===== config.mk =====
export PLATFORM = ihp-sg13g2
export DESIGN_NAME = player_bullet_ctrl
export DESIGN_NICKNAME = d
export VERILOG_FILES = /design/src/rtl/player_bullet_ctrl.sv
export SDC_FILE = /design/constraint.sdc
export NUM_CORES = 1
export LEC_CHECK = 0
export BUFFER_PORTS_ARGS = -buffer_cell sg13g2_buf_2
export CAP_MARGIN = 20
export CELL_PAD_IN_SITES_DETAIL_PLACEMENT = 1
export CELL_PAD_IN_SITES_GLOBAL_PLACEMENT = 1
export CORE_ASPECT_RATIO = 0.75
export CORE_MARGIN = 20
export CORE_UTILIZATION = 30
export CTS_BUF_LIST = sg13g2_buf_8
export DETAILED_ROUTE_END_ITERATION = 12
export HOLD_SLACK_MARGIN = 0.15
export MAX_ROUTING_LAYER = Metal4
export PLACE_DENSITY = 0.67
export SLEW_MARGIN = 20
export SYNTH_ARGS = -nofsm -noshare
export SYNTH_HDL_FRONTEND = slang
export SYNTH_SLANG_ARGS = --single-unit

===== constraint.sdc =====
create_clock -name clk -period 3.9 [get_ports clk]
set_clock_uncertainty 0.05 [all_clocks]
set_input_delay 0.39 -clock clk [delete_from_list [all_inputs] [get_ports clk]]
set_output_delay 0.39 -clock clk [all_outputs]
set_load 0.005 [all_outputs]

===== src/rtl/player_bullet_ctrl.sv =====
// Player bullet: launches on fire edge, climbs per move tick,
// retires at the top edge or on hit, then cools down.
module player_bullet_ctrl #(
  parameter int unsigned MOVE_DIV  = 250000,
  parameter int unsigned SPEED     = 4,
  parameter int unsigned COOLDOWN  = 8,
  parameter int unsigned MUZZLE_DX = 20,
  parameter int unsigned B_H       = 10,
  parameter int unsigned X_MAX     = 639
) (
  input  logic       clk,
  input  logic       rst,
  input  logic       fire,
  input  logic [9:0] pl_x,
  input  logic [9:0] pl_y,
  input  logic       hit,
  output logic [9:0] b_x,
  output logic [9:0] b_y,
  output logic       mybullet_en,
  output logic       shot
);

  localparam int unsigned COOL_EFF =
    (COOLDOWN == 0) ? 1 : COOLDOWN;
  localparam int DIV_W =
    (MOVE_DIV > 1) ? $clog2(MOVE_DIV) : 1;
  localparam int CNT_W =
    (COOL_EFF > 1) ? $clog2(COOL_EFF) : 1;

  localparam logic [DIV_W-1:0] DIV_LAST =
    DIV_W'(MOVE_DIV - 1);
  localparam logic [CNT_W-1:0] COOL_LAST =
    CNT_W'(COOL_EFF - 1);
  localparam logic [9:0]  SPEED_V = 10'(SPEED);
  localparam logic [9:0]  B_H_V   = 10'(B_H);
  localparam logic [10:0] DX_V    = 11'(MUZZLE_DX);
  localparam logic [10:0] XMAX_11 = 11'(X_MAX);
  localparam logic [9:0]  XMAX_V  = 10'(X_MAX);

  typedef enum logic [1:0] {
    S_IDLE,
    S_FLY,
    S_COOL
  } state_t;

  state_t r_state;
  state_t w_state_nx;

  logic [DIV_W-1:0] r_div_cnt;
  logic [CNT_W-1:0] r_cool_cnt;
  logic [CNT_W-1:0] w_cool_nx;
  logic             r_fire_q;
  logic [9:0]       r_b_x;
  logic [9:0]       r_b_y;
  logic             r_en;
  logic             r_shot;

  logic [9:0]  w_b_x_nx;
  logic [9:0]  w_b_y_nx;
  logic        w_en_nx;
  logic        w_shot_nx;
  logic        w_tick;
  logic        w_fire_rise;
  logic [10:0] w_spawn_x11;
  logic [9:0]  w_spawn_x;
  logic [9:0]  w_spawn_y;

  assign w_tick      = (r_div_cnt == DIV_LAST);
  assign w_fire_rise = fire & ~r_fire_q;

  // Muzzle offset may overflow 10 bits; clamp at the right edge.
  assign w_spawn_x11 = {1'b0, pl_x} + DX_V;
  assign w_spawn_x   = (w_spawn_x11 > XMAX_11) ?
                       XMAX_V : w_spawn_x11[9:0];
  assign w_spawn_y   = (pl_y >= B_H_V) ?
                       (pl_y - B_H_V) : 10'd0;

  always_ff @(posedge clk) begin
    if (rst) begin
      r_div_cnt <= '0;
    end else if (w_tick) begin
      r_div_cnt <= '0;
    end else begin
      r_div_cnt <= r_div_cnt + DIV_W'(1);
    end
  end

  always_ff @(posedge clk) begin
    if (rst) begin
      r_state <= S_IDLE;
    end else begin
      r_state <= w_state_nx;
    end
  end

  always_comb begin
    w_state_nx = r_state;
    w_cool_nx  = r_cool_cnt;
    w_b_x_nx   = r_b_x;
    w_b_y_nx   = r_b_y;
    w_en_nx    = r_en;
    w_shot_nx  = 1'b0;
    unique case (r_state)
      S_IDLE: begin
        if (w_fire_rise) begin
          w_b_x_nx   = w_spawn_x;
          w_b_y_nx   = w_spawn_y;
          w_en_nx    = 1'b1;
          w_shot_nx  = 1'b1;
          w_state_nx = S_FLY;
        end
      end
      S_FLY: begin
        // A hit outranks a move on the same cycle.
        if (hit) begin
          w_en_nx    = 1'b0;
          w_cool_nx  = '0;
          w_state_nx = S_COOL;
        end else if (w_tick && (r_b_y < SPEED_V)) begin
          w_en_nx    = 1'b0;
          w_cool_nx  = '0;
          w_state_nx = S_COOL;
        end else if (w_tick) begin
          w_b_y_nx   = r_b_y - SPEED_V;
        end
      end
      S_COOL: begin
        if (w_tick) begin
          if (r_cool_cnt == COOL_LAST) begin
            w_state_nx = S_IDLE;
          end else begin
            w_cool_nx  = r_cool_cnt + CNT_W'(1);
          end
        end
      end
      default: begin
        w_en_nx    = 1'b0;
        w_state_nx = S_IDLE;
      end
    endcase
  end

  // Held button across reset must not count as a fresh press.
  always_ff @(posedge clk) begin
    if (rst) begin
      r_fire_q   <= 1'b1;
      r_cool_cnt <= '0;
      r_b_x      <= '0;
      r_b_y      <= '0;
      r_en       <= 1'b0;
      r_shot     <= 1'b0;
    end else begin
      r_fire_q   <= fire;
      r_cool_cnt <= w_cool_nx;
      r_b_x      <= w_b_x_nx;
      r_b_y      <= w_b_y_nx;
      r_en       <= w_en_nx;
      r_shot     <= w_shot_nx;
    end
  end

  assign b_x         = r_b_x;
  assign b_y         = r_b_y;
  assign mybullet_en = r_en;
  assign shot        = r_shot;

endmodule


==> flow_summary.yaml, run 1 <==
outcome:
  status: "finished, final reports clean"
worst_setup_path:
  crit_path_max_fanout: 8
  arrival_ps: 1620
  critPathKind: "reg -> reg"
  critPathLaunchType: "flop"
  required_ps: 3900
  end_kind: "flop"
clock_network:
  clockBufferDepth: 2
  htree_levels: 3
  clkSlewWorstSetupHoldPaths_ps: 30
  cts_tree: "done"
  cts_buffers: 9
  postCtsSetupBuffers: 0
  clock-sinks: 46
  cts_hold_buf: 0
  cts-root-buf: "buf_8"
  clk_latency_ps: 180
  cts_resized: 0
yosys:
  synth-simple-area-share: 0.246
  post_synth_xor_area_fraction: 0.0772
  synth_compound_area_frac: 0.131
  syn_area_sq_um: 4510
  synth.area.top_cells: "dfrbpq_1, nor2_1, a21oi_1"
  synth.distinct_cells: 31
  yosys.area.top_type_share: 0.500
  syn_area_per_cell_sq_um: 16.1
  synth_comb_area_leader: "simple AND/OR/NAND/NOR gates"
  ys_seq_area_frac: 0.500
  ys_seq_elements: 46
  synth_cells: 280
  yosysTopAreaCell: "dfrbpq_1"
  synth_warnings: 1
  yosysMostFrequentCell: "dfrbpq_1"
  muxShareOfSynthArea: 0.00402
  synth_ff_type: "dfrbpq_1"
  yosys-top-cells-count: "dfrbpq_1, nor2_1, a21oi_1, inv_1, o21ai_1"
sta:
  period_share: 0.415
  slew_violations: 0
  fin_crit_ps: 1620
  fmax_ghz: 0.618
  maxSlewHeadroom: 0.836
  drv_fanout: 0
  setup_viol: 0
  rsz0062_at_grt: "false"
  setup_tns_ps: 0
  hold_viol_final: 0
  worst-slew-pin-transition_ps: 412
power:
  powerDensity_nw_per_um2: 188
  finalPower_uw: 1030
  leakage_uw: 0.546
  vdd_drop_max_uv: 1570
global_route:
  grt_max_degree: 9
  first_global_vias: 2374
  grt_pass1_wl_um: 14900
  overflow: 0
  grt_usage: 0.0680
  antenna_found_initial: 0
detailed_routing:
  viasPerCell: 5.66
  drt-metal2-wl_um: 5020
  wl_um: 9300
  wl_metal4_um: 23
  routedWlPerCell_um: 24.5
  vias: 2150
  postRouteAntennaNets: 0
  drc_errors: 0
  dr.pass1.iters: 4
  drt_iter0_drc: 93
  wl_metal3_um: 4250
floorplanning:
  die-area_sq_um: 26500
  coreArea_sq_um: 14400
  ios: 46
  fp.dieH_um: 146
  taps: 0
  start_util: 0.313
  rows: 27
  fp.dieW_um: 182
flow_run:
  drv_cap: 0
finish:
  fillers: 1038
  area_growth_pct: 21.0
  seq_area_sq_um: 2250
  utilization: 0.379
  drive_gt1_frac: 0.153
  nNetsFinal: 404
  multi_input_area_sq_um: 2070
  diodes: 0
hold_path:
  hp-class: "reg -> reg"
place:
  io_buffers: 45
  hpwl_um: 7420
  gp_congestion: 0.609
[cell usage in the layout, fill, tap and decap left out, types with 8 or more instances in the layout]
cell type   n
dfrbpq_1   46
tiehi      46
buf_2      45
nor2_1     40
a21oi_1    21
inv_1      21
o21ai_1    17
nand2_1    14
xnor2_1    13
xor2_1     11
a221oi_1   10
nand2b_1    9
buf_8       9
buf_1       9
nand3_1     8
nor3_1      8
[path summary, 6_finish.rpt]
path | startpoint | to | slack [ps] | cells past startpoint
max | r_div_cnt[7] | r_div_cnt[4] | 2280 | 6
min | b_x[0] | b_x[0] | 250 | 2
max reg2reg | r_div_cnt[7] | r_div_cnt[4] | 2280 | 6
min reg2reg | b_x[0] | b_x[0] | 250 | 2
[area by class of cell]
class                   instances  share of cell area
clock buffers                   9              0.0389
clock inverters                 2             0.00199
inverters                      19              0.0189
multi-input cells             204               0.379
flip-flops and latches         46               0.413
tie cells                      46              0.0612
repair buffers                 54              0.0868
[where the power goes]
part	total (uW)	switching, uW	internal, uW
logic	71.0	41.4	29.6
clock network	296	125	171
registers	661	6.82	654
[through the flow]
stage,std cells,hold WS (ps),setup WS [ps],area [sq um]
detailed placement,369,245,2280,5230
finish,380,249,2280,5460
global placement,369,239,2360,5230
CTS,380,253,2250,5460
floorplan,325,231,2540,4840
global route,380,270,2100,5460
[cell families (layout without fill, tap and decap cells)]
kind of cell	after synthesis	count (layout)
compound gates	57	57
xor+xnor	24	24
buf+inv	29	84
flops	46	46
mux	1	1
other cells	1	46
simple gates	122	122
[routing by layer]
metal / vias to the layer above / global-route usage / share of wire
Metal1: 1165 / - / -
Metal2: 975 / 0.117 / 0.54
Metal3: 10 / 0.0828 / 0.46
Metal4: 0 / 0 / 0.0025
Metal5: - / - / 0
[worst max-delay path, cell delays in order (launching register included)]
cell	delay [ps]
dfrbpq_1	240
nor2b_1	140
nand4_1	250
nor3_1	310
or2_1	230
buf_1	200
nor2_1	70
[state kept, by name, indices dropped and copies added (netlist names)]
signal	flops
r_fire_q	1
r_div_cnt	18
b_y	10
mybullet_en	1
b_x	10
r_state	2
r_cool_cnt	3
shot	1
(Power assumes the default switching activity.)
==> run 2: changes to the inputs <==
- clock period: 3.9 -> 1.5 ns (I/O delays scaled with it)
==> flow_summary.yaml, run 2 (synthesized netlist as in run 1, its figures left out) <==
finish:
  drive_gt1_frac: 0.158
  largest_reg_flops: 18
  nNetsFinal: 430
  mostFrequentLayoutCell: "buf_2"
  utilization: 0.401
  area_growth_pct: 28.0
  layout_common_cells: "buf_2, dfrbpq_1, tiehi"
  final_cells: 406
  diodes: 0
  top_register: "r_div_cnt"
  fin_area_sq_um: 5770
power:
  intPower_uw: 2240
  p_seq_frac: 0.637
  clock_power_share: 0.286
  powerDensity_nw_per_um2: 468
  sw_frac_of_total: 0.169
  leakage_uw: 0.526
  p_switching_uw: 457
  p_comb_frac: 0.077
  vdd_drop_max_uv: 5780
sta:
  rsz0062_at_grt: "false"
  maxSlewHeadroom: 0.885
  drv_fanout: 0
  fin_crit_ps: 1390
  period_share: 0.926
  fmax_ghz: 0.720
  hold_viol_final: 0
  setup_tns_ps: 0
  worst-slew-pin-transition_ps: 289
  slew_violations: 0
  setup_viol: 0
flow_run:
  drv_cap: 0
detailed_routing:
  routedWlPerCell_um: 23.8
  postRouteAntennaNets: 0
  drt_iter0_drc: 82
  drt-metal2-wl_um: 5410
  dr.pass1.iters: 4
  wl_metal3_um: 4230
  top_layer: "Metal4"
  wl_metal4_um: 38
  vias: 2280
  viasPerCell: 5.62
  drc_errors: 0
  wl_um: 9670
outcome:
  status: "finished, final reports clean"
worst_setup_path:
  r2r_slack_ps: 150
  slowest_delay_ps: 370
  critPathMostFrequentCell: "and2_1"
  crit_path_max_fanout: 7
  r2r-end: "r_cool_cnt[2]"
  ff2ff_path_depth: 8
  crit_family: "buffers and inverters"
  required_ps: 1490
  cpMaxStageDelayCell: "dlygate4sd3_1"
  regToRegStartpoint: "r_div_cnt[12]"
  end_kind: "flop"
  critPathLaunchType: "input pin"
  path_cells: "dlygate4sd3_1, buf_2, a21o_1, and2_1, and2_1, or3_1, a21oi_2, a221oi_1"
  arrival_ps: 1380
  critPathKind: "in -> reg"
  crit_buf_inv: 2
place:
  hpwl_um: 7440
  placed_cell_area_sq_um: 5340
  dp_cells: 383
  io_buffers: 45
  gp_congestion: 0.606
hold_path:
  hold_path_end: "b_x[6]"
  min_path_cells: 3
  hp-class: "in -> reg"
  worstHoldStart: "pl_x[6]"
clock_network:
  cts_tree: "done"
  cts_buffers: 9
  cts-root-buf: "buf_8"
  htree_levels: 3
  clock-sinks: 46
  clk_latency_ps: 180
  clkSlewWorstSetupHoldPaths_ps: 30
  clockBufferDepth: 2
global_route:
  overflow: 0
  antenna_found_initial: 0
  first_global_vias: 2479
  grt_usage: 0.0678
  grt_pass1_wl_um: 15000
  grt_max_degree: 9
floorplanning:
  fp.dieW_um: 182
  coreArea_sq_um: 14400
  fp.dieH_um: 146
  start_util: 0.313
  rows: 27
  ios: 46
  taps: 0
  die-area_sq_um: 26500
run 2: timing repair:
item,in CTS,in global routing
hold buffers,10,0
gates resized for setup,0,3
setup buffers,0,2
setup endpoints to repair,0,23
hold endpoints to repair,9,0
run 2: power groups by stage:
stage / Sequential (uW) / Combinational, uW / Clock [uW]
final: 1720 / 209 / 772
after floorplan: 1730 / 108 / 0
after detailed placement: 1730 / 189 / 0
after CTS: 1720 / 206 / 793
after global placement: 1730 / 187 / 0
after global routing: 1720 / 233 / 835
run 2: worst register-to-register path, delay by kind of cell, from the launching register on:
family	cells	stage delay, ps
AND/OR/NAND/NOR	5	610
AO/OA/AOI/OAI	1	90
buffers and inverters	2	270
flip-flops	1	220
run 2: metrics by stage:
stage / hold WS (ps) / power, uW / worst slack (ps)
floorplan: 187 / 1840 / 139
global placement: 244 / 1920 / 122
detailed placement: 252 / 1920 / 85.6
CTS: 159 / 2720 / 16.4
global route: 156 / 2790 / 15.9
finish: 173 / 2700 / 111
run 2: how the worst max path moves through the flow:
| stage | start | endpoint | slack, ps | depth (start not counted) |
|---|---|---|---|---|
| after floorplan | r_div_cnt[0] | r_div_cnt[16] | 140 | 6 |
| after detailed placement | r_div_cnt[12] | b_y[3] | 90 | 7 |
| final | pl_x[2] | b_x[2] | 110 | 8 |
| after CTS | pl_x[2] | b_x[2] | 20 | 8 |
| after global placement | r_div_cnt[0] | r_div_cnt[17] | 120 | 6 |
| after global routing | r_div_cnt[1] | r_div_cnt[10] | 20 | 6 |
run 2: routing by layer:
metal	vias up	GRT usage
Metal1	1219	-
Metal2	1049	0.119
Metal3	12	0.0801
Metal4	0	0
Metal5	-	-
run 2: area by class of cell:
type	instances	area, sq um
clock buffers	9	212
fillers	1043	8630
tie cells	46	334
multi-input cells	204	2090
inverters	19	103
repair buffers	80	764
clock inverters	2	10.9
flip-flops and latches	46	2250
==> run 3: changes to the inputs <==
- ABC_AREA: unset -> 1
- PLACE_DENSITY: 0.67 -> 0.68
- clock period: 1.5 -> 1.4 ns (I/O delays scaled with it)
==> flow_summary.yaml, run 3 <==
outcome:
  status: "finished, violations left"
  violations: "negative setup slack"
yosys:
  ys_seq_area_frac: 0.516
  yosys.area.top_type_share: 0.516
  ys_seq_elements: 46
  synth_ff_type: "dfrbpq_1"
  syn_area_sq_um: 4360
  synth.area.top_cells: "dfrbpq_1, nor2_1, a21oi_1"
  yosysMostFrequentCell: "nor2_1"
  synth_cells: 293
  syn_area_per_cell_sq_um: 14.9
  synth_warnings: 1
  yosysTopAreaCell: "dfrbpq_1"
  synth.distinct_cells: 24
  yosys-top-cells-count: "nor2_1, dfrbpq_1, inv_1, a21oi_1, nand2_1"
place:
  gp_congestion: 0.611
  io_buffers: 45
  hpwl_um: 7450
sta:
  slew_violations: 0
  fin_crit_ps: 1460
  hold_viol_final: 0
  maxSlewHeadroom: 0.905
  period_share: 1.04
  worst-slew-pin-transition_ps: 239
  setup_tns_ps: -347
  setup_viol: 11
  drv_fanout: 0
  worst_slack_ps: -58.5
  rsz0062_at_grt: "true"
  fmax_ghz: 0.686
worst_setup_path:
  ff2ff_path_depth: 11
  end_kind: "flop"
  critPathKind: "reg -> reg"
  arrival_ps: 1470
  critPathLaunchType: "flop"
  crit_path_max_fanout: 3
  required_ps: 1410
floorplanning:
  fp.dieW_um: 179
  coreArea_sq_um: 13600
  taps: 0
  fp.dieH_um: 144
  ios: 46
  rows: 26
  die-area_sq_um: 25900
  start_util: 0.320
finish:
  fillers: 1014
  diodes: 0
  multi_input_area_sq_um: 2000
  drive_gt1_frac: 0.261
  utilization: 0.451
  area_growth_pct: 41.0
  largest_reg_flops: 18
  top_register: "r_div_cnt"
  mostFrequentLayoutCell: "buf_1"
  nNetsFinal: 487
  seq_area_sq_um: 2260
  layout_common_cells: "buf_1, buf_2, tiehi"
clock_network:
  htree_levels: 3
  cts_buffers: 9
  clkSlewWorstSetupHoldPaths_ps: 30
  clk_latency_ps: 170
  clockBufferDepth: 2
  clock-sinks: 46
  cts-root-buf: "buf_8"
  cts_tree: "done"
power:
  p_switching_uw: 621
  powerDensity_nw_per_um2: 511
  intPower_uw: 2520
  clock_power_share: 0.270
  p_comb_frac: 0.131
  p_seq_frac: 0.599
  sw_frac_of_total: 0.198
  vdd_drop_max_uv: 3910
  leakage_uw: 0.445
global_route:
  overflow: 0
  grt_pass1_wl_um: 15500
  grt_max_degree: 9
  grt_usage: 0.0713
  antenna_found_initial: 0
  first_global_vias: 2523
detailed_routing:
  wl_metal4_um: 61
  vias: 2335
  drt-metal2-wl_um: 5700
  drc_errors: 0
  drt_iter0_drc: 82
  dr.pass1.iters: 4
  wl_metal3_um: 4190
  postRouteAntennaNets: 0
  routedWlPerCell_um: 21.3
  wl_um: 9950
  viasPerCell: 4.99
hold_path:
  hp-class: "in -> reg"
  min_path_cells: 3
flow_run:
  drv_cap: 0
run 3: cell type report:
cell class                 count  area share
clock buffer                   9      0.0345
clock inverter                 7     0.00619
inverter                      40      0.0386
multi-input combinational    200       0.325
sequential                    46       0.367
tie                           46      0.0542
timing repair buffer         120       0.174
run 3: final timing paths:
kind            startpoint            end  slack [ps]
max           r_div_cnt[2]  r_div_cnt[17]         -60
min                pl_x[9]         b_x[6]         170
max reg2reg   r_div_cnt[2]  r_div_cnt[17]         -60
min reg2reg  r_cool_cnt[1]  r_cool_cnt[1]         250
run 3: worst max-delay path, stage by stage (launching register included):
cell and delay [ps]:
dfrbpq_1 190, inv_2 40, nor3_2 150, nand4_1 170
nor3_2 110, nand4_1 110, buf_2 120, nor3_2 110
buf_1 100, nand4_1 90, nand2_1 70, nor2b_2 30
run 3: cell families after synthesis:
kind of cell    count (synthesis)  share of synthesized area
compound gates                 62                      0.134
xor+xnor                       13                     0.0432
buf+inv                        46                     0.0603
flops                          46                      0.516
other cells                     1                    0.00166
simple gates                  125                      0.244
run 3: per-stage QoR:
step           power, uW  hold WS (ps)  setup WS, ps  instances  cell area [sq um]
3_5_place_dp        2230           237          -139        425               5440
5_1_grt             3260           176          -181        468               6150
2_1_floorplan       2090           196         -25.9        338               4700
4_1_cts             3100           161         -52.6        461               5910
6_report            3140           170         -58.5        468               6150
3_3_place_gp        2220           222         -65.4        425               5440
run 3: power by group through the flow:
stage	sequential, uW	clock [uW]	combinational [uW]
floorplan	1890	0	196
finish	1880	848	413
global route	1890	917	458
global placement	1890	0	322
CTS	1880	871	351
detailed placement	1900	0	336
run 3: per-layer routing:
layer | part of all wire | global-route usage | up-vias
Metal5 | 0 | - | -
Metal4 | 0.0061 | 0 | 0
Metal3 | 0.42 | 0.0818 | 15
Metal2 | 0.57 | 0.130 | 1017
Metal1 | - | - | 1303
run 3: repair_timing:
action | in CTS | in global routing
gates resized for setup | 8 | 44
pin swaps | 5 | 16
setup buffers | 15 | 16
hold endpoints to repair | 5 | 0
hold buffers | 5 | 0
endpoints found under the setup margin | 10 | 35
